## config.mk

```make
export PLATFORM = asap7
export DESIGN_NAME = mult_unit
export DESIGN_NICKNAME = d
export VERILOG_FILES = /design/src/rtl/mult_unit.sv
export SDC_FILE = /design/constraint.sdc
export NUM_CORES = 1
export LEC_CHECK = 0
export BUFFER_PORTS_ARGS = -buffer_cell BUFx2_ASAP7_75t_R
export CORE_UTILIZATION = 25
export CORNER = TC
export DETAILED_ROUTE_END_ITERATION = 6
export PLACE_DENSITY = 0.4
export SLEW_MARGIN = 10
export SYNTH_ARGS = -nofsm -noshare
export SYNTH_HDL_FRONTEND = slang
export SYNTH_SLANG_ARGS = --single-unit
```

## constraint.sdc

```tcl
# times in ps, capacitances in fF
create_clock -name CLK -period 330 [get_ports CLK]
set_input_delay 0 -clock CLK [delete_from_list [all_inputs] [get_ports CLK]]
set_output_delay 0 -clock CLK [all_outputs]
set_load 2 [all_outputs]
```

## src/rtl/mult_unit.sv

```systemverilog
// mult_unit: iterative shift-add multiplier for the ALU MULT operation.
// Fixed WIDTH-cycle latency; BUSY stalls the pipeline until DONE.
module mult_unit #(
    parameter int WIDTH = 8,
    parameter int CNT_W = 4
) (
    input  logic             CLK,
    input  logic             RESET,
    input  logic             START,
    input  logic [WIDTH-1:0] DATA1,
    input  logic [WIDTH-1:0] DATA2,
    output logic [WIDTH-1:0] RESULT,
    output logic             OVERFLOW,
    output logic             BUSY,
    output logic             DONE
);

    typedef enum logic [1:0] {
        S_IDLE,
        S_RUN,
        S_DONE
    } state_t;

    localparam logic [CNT_W-1:0] LAST = CNT_W'(WIDTH - 1);

    state_t             state;
    logic [2*WIDTH-1:0] mcand;
    logic [2*WIDTH-1:0] prod;
    logic [2*WIDTH-1:0] prod_nxt;
    logic [WIDTH-1:0]   mplier;
    logic [CNT_W-1:0]   cnt;

    always_comb begin
        prod_nxt = prod;
        if (mplier[0]) prod_nxt = prod + mcand;
    end

    always_ff @(posedge CLK) begin
        if (RESET) begin
            state    <= S_IDLE;
            mcand    <= '0;
            mplier   <= '0;
            prod     <= '0;
            cnt      <= '0;
            RESULT   <= '0;
            OVERFLOW <= 1'b0;
            BUSY     <= 1'b0;
            DONE     <= 1'b0;
        end else begin
            case (state)
                S_IDLE, S_DONE: begin
                    DONE <= 1'b0;
                    if (START) begin
                        mcand  <= {{WIDTH{1'b0}}, DATA1};
                        mplier <= DATA2;
                        prod   <= '0;
                        cnt    <= '0;
                        BUSY   <= 1'b1;
                        state  <= S_RUN;
                    end else begin
                        state <= S_IDLE;
                    end
                end
                S_RUN: begin
                    prod   <= prod_nxt;
                    mcand  <= mcand << 1;
                    mplier <= mplier >> 1;
                    cnt    <= cnt + 1'b1;
                    // last iteration: publish the completed product
                    if (cnt == LAST) begin
                        RESULT   <= prod_nxt[WIDTH-1:0];
                        OVERFLOW <= |prod_nxt[2*WIDTH-1:WIDTH];
                        BUSY     <= 1'b0;
                        DONE     <= 1'b1;
                        state    <= S_DONE;
                    end
                end
                default: begin
                    BUSY  <= 1'b0;
                    DONE  <= 1'b0;
                    state <= S_IDLE;
                end
            endcase
        end
    end

endmodule

```

==> flow_metrics.py, run 1 <==
metrics = {
    "setup_path": {
        "crit_chain": "NOR2x1 -> FAx1 -> OAI21x1 -> AO221x2 -> AND3x4 -> OA211x2 -> OR3x2 -> AO211x2 -> OR5x1 -> OA21x2",
        "startpoint_type": "flop",
        "rr_endpoint": "OVERFLOW",
        "slowest_stage": "DFFHQNx1",
        "worstRegToRegCells": 10,
        "cpPeakStageDelay_ps": 59,
        "rrSetupSlack_ps": -41,
        "crit_path_max_fanout": 4,
        "worstPathArrival_ps": 431,
        "timing.rr.start": "prod[0]",
        "critical_path_class": "reg -> reg",
        "cp-end-kind": "flop",
        "required_ps": 390,
    },
    "synth": {
        "synthAdderAreaFrac": 0.0153,
        "yosys_warnings": 1,
        "ys_async_sr_fraction": 0,
        "avgSynthCellArea_um2": 0.129,
        "syn_nets": 456,
        "synth_seq_cells": 57,
        "netlist_area_um2": 56.3,
        "synth_comb_area_leader": "compound AO/OA/AOI/OAI gates",
        "synth-compound-area-share": 0.304,
        "ys_seq_area_frac": 0.295,
        "synth_cell_types": 41,
        "synthXorXnorAreaFrac": 0.0893,
        "synthSimpleGateAreaFrac": 0.195,
        "syn_inst": 436,
        "synthFlopType": "DFFHQNx1",
    },
    "power_and_ir_drop": {
        "totalPowerFinal_mw": 0.504,
        "power_density_nw_per_um2": 7040,
        "ir_drop_mv": 2.67,
        "p_leak_nw": 74.9,
    },
    "detailed_routing": {
        "wl_per_cell_um": 2.02,
        "m3_length_um": 667,
        "ant_nets": 0,
        "vias_per_cell": 6.52,
        "drc": 0,
        "drt-m2-wl_um": 608,
        "wirelength_mm": 1.36,
        "drt_iter0_markers": 60,
        "vias": 4382,
        "dr.pass1.iters": 3,
        "wl_m4_um": 57,
    },
    "timing": {
        "final.period_utilization": 1.13,
        "fin_hold_ws_ps": 4.03,
        "fin_ws_ps": -41.5,
        "slew_headroom": 0.658,
        "skew_ps": 4.78,
        "fmax_mhz": 2690,
        "rsz0062_at_grt": "true",
        "fin_crit_ps": 371,
        "setup_viol": 11,
        "worst_pin_slew_ps": 109,
        "final-hold-violation-count": 0,
        "final_max_slew_viol_count": 0,
    },
    "floorplanning": {
        "rows": 55,
        "initial_core_util": 0.254,
        "die_w_um": 17.0,
        "core_area_um2": 222,
        "dieArea_um2": 289,
        "die_h_um": 17.0,
        "ios": 30,
    },
    "placed_design": {
        "dpl.hpwl_um": 999,
        "numPlacedInstances": 608,
        "port_buffers": 29,
        "routabilityCongestion": 0.527,
        "dp_slack_ps": -50.0,
    },
    "worst_hold_path": {
        "hp-class": "in -> reg",
        "hold_path_depth": 5,
        "min_to": "cnt[2]",
        "hp-start": "START",
    },
    "cts": {
        "clockBufferDepth": 2,
        "cts.sinks": 57,
        "cts_buffers": 9,
        "cts_max_level": 3,
        "clock-root-buffer": "BUFx4",
        "cts_tree": "built",
        "insertion_delay_ps": 64,
        "clk_pin_slew_ps": 24,
    },
    "run": {
        "max_cap_violations": 0,
    },
    "global_routing": {
        "grt_pass1_vias": 4205,
        "grt_max_degree": 29,
        "grt_pass1_wl_mm": 2.13,
        "grt_use_total": 0.0596,
        "overflow": 0,
    },
    "finish": {
        "final_cell_mix": "BUFx3, BUFx2, DFFHQNx1, INVx1, AO32x1",
        "nets": 577,
        "final_common_cell": "BUFx3",
        "syn_to_final_growth_pct": 27.1,
        "antenna_cells": 0,
        "drive_gt1_frac": 0.518,
        "fin_cells": 672,
    },
    "run_status": {
        "outcome": "complete, but fails checks",
        "violations": "negative setup slack",
    },
}
Yosys cell counts (all sizes together) (2+ instances only):
| cell type | n | share of area |
|---|---|---|
| XNOR2 | 20 | 0.058 |
| NOR2 | 28 | 0.043 |
| AND3 | 8 | 0.012 |
| XOR2 | 11 | 0.031 |
| NAND3 | 5 | 0.014 |
| AO21 | 14 | 0.022 |
| OA211 | 11 | 0.023 |
| NAND2 | 18 | 0.028 |
| OR4 | 5 | 0.0091 |
| AND2 | 24 | 0.037 |
| OAI22 | 11 | 0.028 |
| OAI21 | 8 | 0.017 |
| BUF | 39 | 0.062 |
| AO22 | 4 | 0.0093 |
| INV | 50 | 0.039 |
| AOI21 | 7 | 0.014 |
| AO221 | 4 | 0.010 |
| OA22 | 4 | 0.010 |
| OR2 | 10 | 0.016 |
| AOI22 | 2 | 0.0052 |
| DFFHQN | 57 | 0.30 |
| OR5 | 2 | 0.0041 |
| MAJ | 5 | 0.012 |
| AO31 | 2 | 0.0083 |
| OR3 | 9 | 0.014 |
| AND4 | 5 | 0.0091 |
| AO32 | 29 | 0.060 |
| AOI211 | 6 | 0.019 |
| OA31 | 2 | 0.0078 |
| OA21 | 28 | 0.051 |
| AO211 | 3 | 0.012 |
cells by family (layout without fill, tap and decap cells):
kind of cell | count (synthesis) | in the layout
AOI/OAI and AO/OA | 137 | 137
and+or+nand+nor | 116 | 116
buffers and inverters | 89 | 215
DFF | 57 | 57
xor gates and xnor gates | 31 | 31
adders and majority gates | 6 | 6
repair_timing:
| item | CTS | global route |
|---|---|---|
| setup buffers | 9 | 2 |
| hold buffers | 38 | 0 |
| resized for setup | 5 | 5 |
| endpoints found under the setup margin | 10 | 13 |
| hold endpoints to repair | 24 | 0 |
| pin swaps | 22 | 17 |
per-layer routing:
metal,part of all wire,vias up,track usage
M7,0,-,0
M6,0,0,0
M5,0.018,0,0.0151
M4,0.042,25,0.0172
M3,0.49,147,0.120
M2,0.45,2446,0.138
M1,-,1764,-
metrics by stage:
| step | TNS [ps] | util | area [µm²] |
|---|---|---|---|
| floorplan | -50.5 | - | 56.3 |
| global placement | -127 | 0.292 | 64.9 |
| detailed placement | -145 | 0.292 | 64.9 |
| CTS | -182 | 0.321 | 71.2 |
| global route | -268 | 0.322 | 71.6 |
| finish | -178 | 0.322 | 71.6 |
registers in the layout, summed over array words and instances (netlist names):
register,cells
prod,16
state,2
mplier,8
cnt,4
OVERFLOW,1
BUSY,1
mcand,16
RESULT,8
DONE,1
how the worst max path moves through the flow:
stage                     startpoint  slack (ps)  cells past startpoint        to
after floorplan             mcand[4]         -46                     10  OVERFLOW
after global placement      mcand[0]         -47                     10  OVERFLOW
after detailed placement    mcand[0]         -50                     10  OVERFLOW
after CTS                    prod[0]         -46                     12  OVERFLOW
after global routing        mcand[1]         -50                     11  OVERFLOW
final                        prod[0]         -41                     10  OVERFLOW
where the power goes:
group / total, mW / switching [mW] / leakage [nW] / internal [mW]
sequential: 0.215 / 0.00501 / 12.6 / 0.210
combinational: 0.0750 / 0.0376 / 59.2 / 0.0374
clock: 0.214 / 0.0960 / 3.08 / 0.118
critical path: cells and delay by family (launching register included):
family	cells	cell delay, ps
simple gates	4	122
fa+ha+maj	1	36
compound gates	5	149
flops	1	59
final cells by class:
| class | instances | area [µm²] |
|---|---|---|
| multi-input cells | 290 | 34.4 |
| fillers | 1063 | 151 |
| repair buffers | 149 | 12.7 |
| flip-flops and latches | 57 | 16.6 |
| well taps | 110 | 3.21 |
| clock inverters | 5 | 0.685 |
| inverters | 50 | 2.20 |
| clock buffers | 11 | 1.79 |
Power figures use the tool's default switching activity.
==> run 2: changes to the inputs <==
- PLACE_DENSITY: 0.4 -> 0.39
- clock period: 330 -> 349 ps (I/O delays scaled with it)
==> run 2 against run 1 <==
Effect of this change:
- the flow still finishes with violations (negative setup slack)
- die area unchanged
- clock-buffer cell count increased by 3
- power is 1.4% higher
- clock power is 11% higher
- largest cell class unchanged
==> flow_metrics.py, run 2 (synthesized netlist as in run 1, its figures left out) <==
metrics = {
    "run_status": {
        "outcome": "complete, but fails checks",
        "violations": "negative setup slack",
    },
    "run": {
        "max_cap_violations": 0,
    },
    "global_routing": {
        "overflow": 0,
        "grt_use_total": 0.0583,
        "grt_pass1_vias": 4139,
        "grt_pass1_wl_mm": 2.10,
        "grt_max_degree": 25,
    },
    "timing": {
        "rsz0062_at_grt": "true",
        "fin_crit_ps": 377,
        "skew_ps": 4.52,
        "setup_viol": 4,
        "fin_ws_ps": -28.4,
        "fmax_mhz": 2650,
        "final-hold-violation-count": 0,
        "final.period_utilization": 1.08,
        "final_max_slew_viol_count": 0,
        "worst_pin_slew_ps": 107,
        "slew_headroom": 0.666,
    },
    "finish": {
        "final_common_cell": "BUFx3",
        "final_cell_mix": "BUFx3, BUFx2, DFFHQNx1, INVx1, AO32x1",
        "antenna_cells": 0,
        "syn_to_final_growth_pct": 24.7,
        "fin_cells": 662,
        "top_regs": "mcand (16), prod (16)",
        "nets": 567,
        "drive_gt1_frac": 0.504,
    },
    "placed_design": {
        "numPlacedInstances": 599,
        "dp_slack_ps": -32.3,
        "routabilityCongestion": 0.543,
        "dpl.hpwl_um": 961,
        "port_buffers": 29,
    },
    "floorplanning": {
        "die_w_um": 17.0,
        "die_h_um": 17.0,
        "rows": 55,
        "initial_core_util": 0.254,
        "dieArea_um2": 289,
        "core_area_um2": 222,
        "ios": 30,
    },
    "cts": {
        "cts_tree": "built",
        "clockBufferDepth": 2,
        "cts_max_level": 3,
        "cts.sinks": 57,
        "clock-root-buffer": "BUFx4",
        "cts_buffers": 9,
        "clk_pin_slew_ps": 23,
        "insertion_delay_ps": 64,
    },
    "power_and_ir_drop": {
        "totalPowerFinal_mw": 0.511,
        "ir_drop_mv": 2.22,
        "power_density_nw_per_um2": 7280,
        "p_leak_nw": 71.6,
    },
    "detailed_routing": {
        "wl_per_cell_um": 1.99,
        "vias": 4300,
        "ant_nets": 0,
        "drt-m2-wl_um": 583,
        "vias_per_cell": 6.50,
        "wl_m4_um": 69,
        "m3_length_um": 642,
        "dr.pass1.iters": 4,
        "drt_iter0_markers": 85,
        "wirelength_mm": 1.32,
        "drc": 0,
    },
    "setup_path": {
        "startpoint_type": "flop",
        "required_ps": 410,
        "cp-end-kind": "flop",
        "worstPathArrival_ps": 438,
        "cp_num_buf_inv": 0,
        "critical_path_class": "reg -> reg",
        "crit_path_max_fanout": 3,
        "crit_family": "compound AO/OA/AOI/OAI gates",
        "crit_chain": "NOR2x1 -> FAx1 -> OAI21x1 -> AO221x2 -> AND3x4 -> OA211x2 -> OR3x2 -> AO211x2 -> OR5x1 -> OA21x2",
        "rrSetupSlack_ps": -28,
        "cpPeakStageDelay_ps": 59,
        "slowest_stage": "DFFHQNx1",
    },
    "worst_hold_path": {
        "hp-class": "in -> reg",
    },
}
run 2: final timing paths:
| path | to | from | depth (start not counted) |
|---|---|---|---|
| min reg2reg | DONE | DONE | 1 |
| max reg2reg | OVERFLOW | mcand[0] | 10 |
| min | cnt[2] | START | 5 |
| max | OVERFLOW | mcand[0] | 10 |
run 2: tightest hold or removal path: stages:
cell	delay (ps)
BUFx2	13
BUFx2	18
AO21x1	23
OR2x2	21
INVx1	6
run 2: stage by stage:
step                area, µm²  hold WS (ps)  TNS, ps   util
floorplan                56.3          23.7    -26.6      -
global placement         63.7          30.1    -42.1  0.287
detailed placement       63.7          30.0    -49.8  0.287
CTS                      70.1          1.23    -66.8  0.315
global route             70.2          1.28    -85.2  0.316
finish                   70.2          2.93    -41.9  0.316
run 2: area by class of cell:
class	instances	area, µm²
clock buffer	14	2.55
tap	110	3.21
multi-input combinational	290	34.2
clock inverter	2	0.190
inverter	50	2.19
fill	1015	152
timing repair buffer	139	11.3
sequential	57	16.6
run 2: power breakdown:
group	switching (mW)	internal, mW
Sequential	0.00468	0.199
Clock	0.0857	0.152
Combinational	0.0351	0.0349
Total	0.125	0.386
run 2: layer usage:
layer	part of all wire	GRT usage
M5	0.018	0.0150
M3	0.49	0.116
M7	0	0
M6	0	0
M4	0.052	0.0173
M2	0.44	0.136
run 2: what timing repair did:
item | 4_1_cts | 5_1_grt
endpoints found under the setup margin | 4 | 8
hold endpoints to repair | 24 | 0
gates cloned | 0 | 0
hold buffers | 38 | 0
setup buffers | 7 | 3
gates resized for setup | 4 | 1
pin swaps | 12 | 11
==> run 3: changes to the inputs <==
- CORE_UTILIZATION: 25 -> 61
- PLACE_DENSITY: 0.39 -> 0.79
==> run 3 against run 2 <==
Effect of this change:
- the flow still finishes with violations (negative setup slack)
- clock-buffer cell count down 1
- worst hold slack better by 1.8 ps
- fmax up 0.32%
- flip-flop and latch count unchanged
- via count up 3.4%
- final cell count down 7.7%
- clock power down 31%
- critical path type unchanged
- critical endpoint unchanged
- largest cell class unchanged
- largest power group is now sequential cells
- highest routed layer unchanged
==> flow_metrics.py, run 3 (synthesized netlist as in run 1, its figures left out) <==
metrics = {
    "worst_hold_path": {
        "min_to": "mcand[2]",
        "hp-class": "in -> reg",
        "hp-start": "DATA1[2]",
        "hold_path_depth": 5,
    },
    "detailed_routing": {
        "vias": 4448,
        "dr.pass1.iters": 4,
        "wirelength_mm": 1.19,
        "drc": 0,
        "wl_per_cell_um": 1.95,
        "ant_nets": 0,
        "vias_per_cell": 7.28,
        "drt_iter0_markers": 128,
    },
    "power_and_ir_drop": {
        "power_frac_seq": 0.467,
        "cell_internal_pwr_mw": 0.319,
        "combPwrFrac": 0.158,
        "clock_power_share": 0.375,
        "p_leak_nw": 67.8,
        "switching_share": 0.269,
        "switching_power_mw": 0.117,
        "power_density_nw_per_um2": 6490,
        "ir_drop_mv": 3.62,
    },
    "run_status": {
        "violations": "negative setup slack",
        "outcome": "complete, but fails checks",
    },
    "timing": {
        "setup_viol": 5,
        "final_max_slew_viol_count": 0,
        "fmax_mhz": 2660,
        "slew_headroom": 0.672,
        "final-hold-violation-count": 0,
        "fin_crit_ps": 376,
        "final.period_utilization": 1.08,
        "fin_ws_ps": -27.3,
        "worst_pin_slew_ps": 105,
        "skew_ps": 8.56,
        "rsz0062_at_grt": "true",
    },
    "global_routing": {
        "grt_pass1_wl_mm": 1.95,
        "grt_pass1_vias": 4225,
        "overflow": 0,
        "grt_max_degree": 25,
        "grt_use_total": 0.111,
    },
    "setup_path": {
        "startpoint_type": "flop",
        "rrSetupSlack_ps": -27,
        "rr_endpoint": "OVERFLOW",
        "timing.rr.start": "prod[1]",
        "worstPathArrival_ps": 435,
        "critical_path_class": "reg -> reg",
        "required_ps": 407,
        "cp-end-kind": "flop",
        "crit_path_max_fanout": 4,
        "worstRegToRegCells": 11,
    },
    "cts": {
        "clockBufferDepth": 2,
        "insertion_delay_ps": 65,
        "cts.sinks": 57,
        "clock-root-buffer": "BUFx2",
        "clk_pin_slew_ps": 38,
        "cts_buffers": 9,
        "cts_tree": "built",
        "cts_max_level": 3,
    },
    "floorplanning": {
        "dieArea_um2": 135,
        "ios": 30,
        "initial_core_util": 0.624,
        "die_w_um": 11.6,
        "core_area_um2": 90.3,
        "die_h_um": 11.6,
        "rows": 35,
    },
    "finish": {
        "final_common_cell": "BUFx2",
        "nets": 557,
        "design_area_um2": 67.1,
        "antenna_cells": 0,
        "drive_gt1_frac": 0.494,
        "top_regs": "mcand (16), prod (16)",
        "syn_to_final_growth_pct": 19.2,
        "fin_cells": 611,
        "final_cell_mix": "BUFx2, BUFx3, DFFHQNx1, INVx1, AO32x1",
    },
    "placed_design": {
        "port_buffers": 29,
        "dpl.hpwl_um": 819,
        "numPlacedInstances": 555,
        "routabilityCongestion": 0.594,
        "placement.cell_area_um2": 62.2,
    },
    "run": {
        "max_cap_violations": 0,
    },
}
==> run 3: cell count changes in the layout (fill, tap and decap cells not counted), sizes merged <==
| cell | change |
|---|---|
| BUF | -11 |
==> run 3: worst max-delay path: stages (launching register included) <==
cell and delay (ps):
DFFHQNx1 71, INVx2 15, FAx1 36, OAI21x1 21
AO221x1 40, BUFx3 24, NAND3x1 19, AND3x1 30
OAI21x1 12, XNOR2x2 30, OR5x1 47, OA21x2 25
==> run 3: through the flow <==
stage,util,hold slack (ps),total power [mW],setup slack (ps),setup TNS [ps]
2_1_floorplan,-,23.7,0.260,-26.6,-26.6
3_3_place_gp,0.689,28.5,0.271,-20.7,-20.7
3_5_place_dp,0.689,29.5,0.272,-26.8,-28.3
4_1_cts,0.741,0.154,0.433,-29.1,-40.5
5_1_grt,0.743,1.53,0.446,-37.1,-98.1
6_report,0.743,4.77,0.436,-27.3,-40.8
==> run 3: final cells by class <==
cell class / instances / area, µm²
clock buffers: 13 / 1.62
clock inverters: 2 / 0.175
fillers: 441 / 23.2
inverters: 50 / 2.22
multi-input cells: 290 / 34.1
flip-flops and latches: 57 / 16.6
well taps: 70 / 2.04
repair buffers: 129 / 10.4
==> run 3: how the worst max path moves through the flow <==
stage,from,end,slack (ps),cells after the start
finish,prod[1],OVERFLOW,-27,11
global route,prod[1],OVERFLOW,-37,11
CTS,prod[1],OVERFLOW,-29,10
detailed placement,prod[1],OVERFLOW,-27,10
global placement,prod[1],OVERFLOW,-21,10
floorplan,mcand[4],OVERFLOW,-27,10
==> run 3: per-layer routing <==
| metal | vias up | wire length [µm] | global-route usage |
|---|---|---|---|
| M4 | 41 | 110 | 0.0281 |
| M5 | 0 | 38 | 0.0321 |
| M3 | 299 | 610 | 0.236 |
| M1 | 1724 | - | - |
| M6 | 0 | 0 | 0 |
| M2 | 2384 | 432 | 0.242 |
| M7 | - | 0 | 0 |
==> run 3: power groups by stage <==
stage / logic [mW] / clock network [mW] / registers [mW]
6_report: 0.0690 / 0.163 / 0.203
5_1_grt: 0.0717 / 0.171 / 0.204
4_1_cts: 0.0675 / 0.162 / 0.203
3_5_place_dp: 0.0602 / 0 / 0.212
3_3_place_gp: 0.0597 / 0 / 0.212
2_1_floorplan: 0.0497 / 0 / 0.210
==> run 3: what timing repair did <==
action | CTS | global route
pin swaps | 15 | 4
hold endpoints to repair | 24 | 1
hold buffers | 38 | 1
gates cloned | 0 | 0
endpoints found under the setup margin | 5 | 7
setup buffers | 1 | 1
resized for setup | 3 | 2
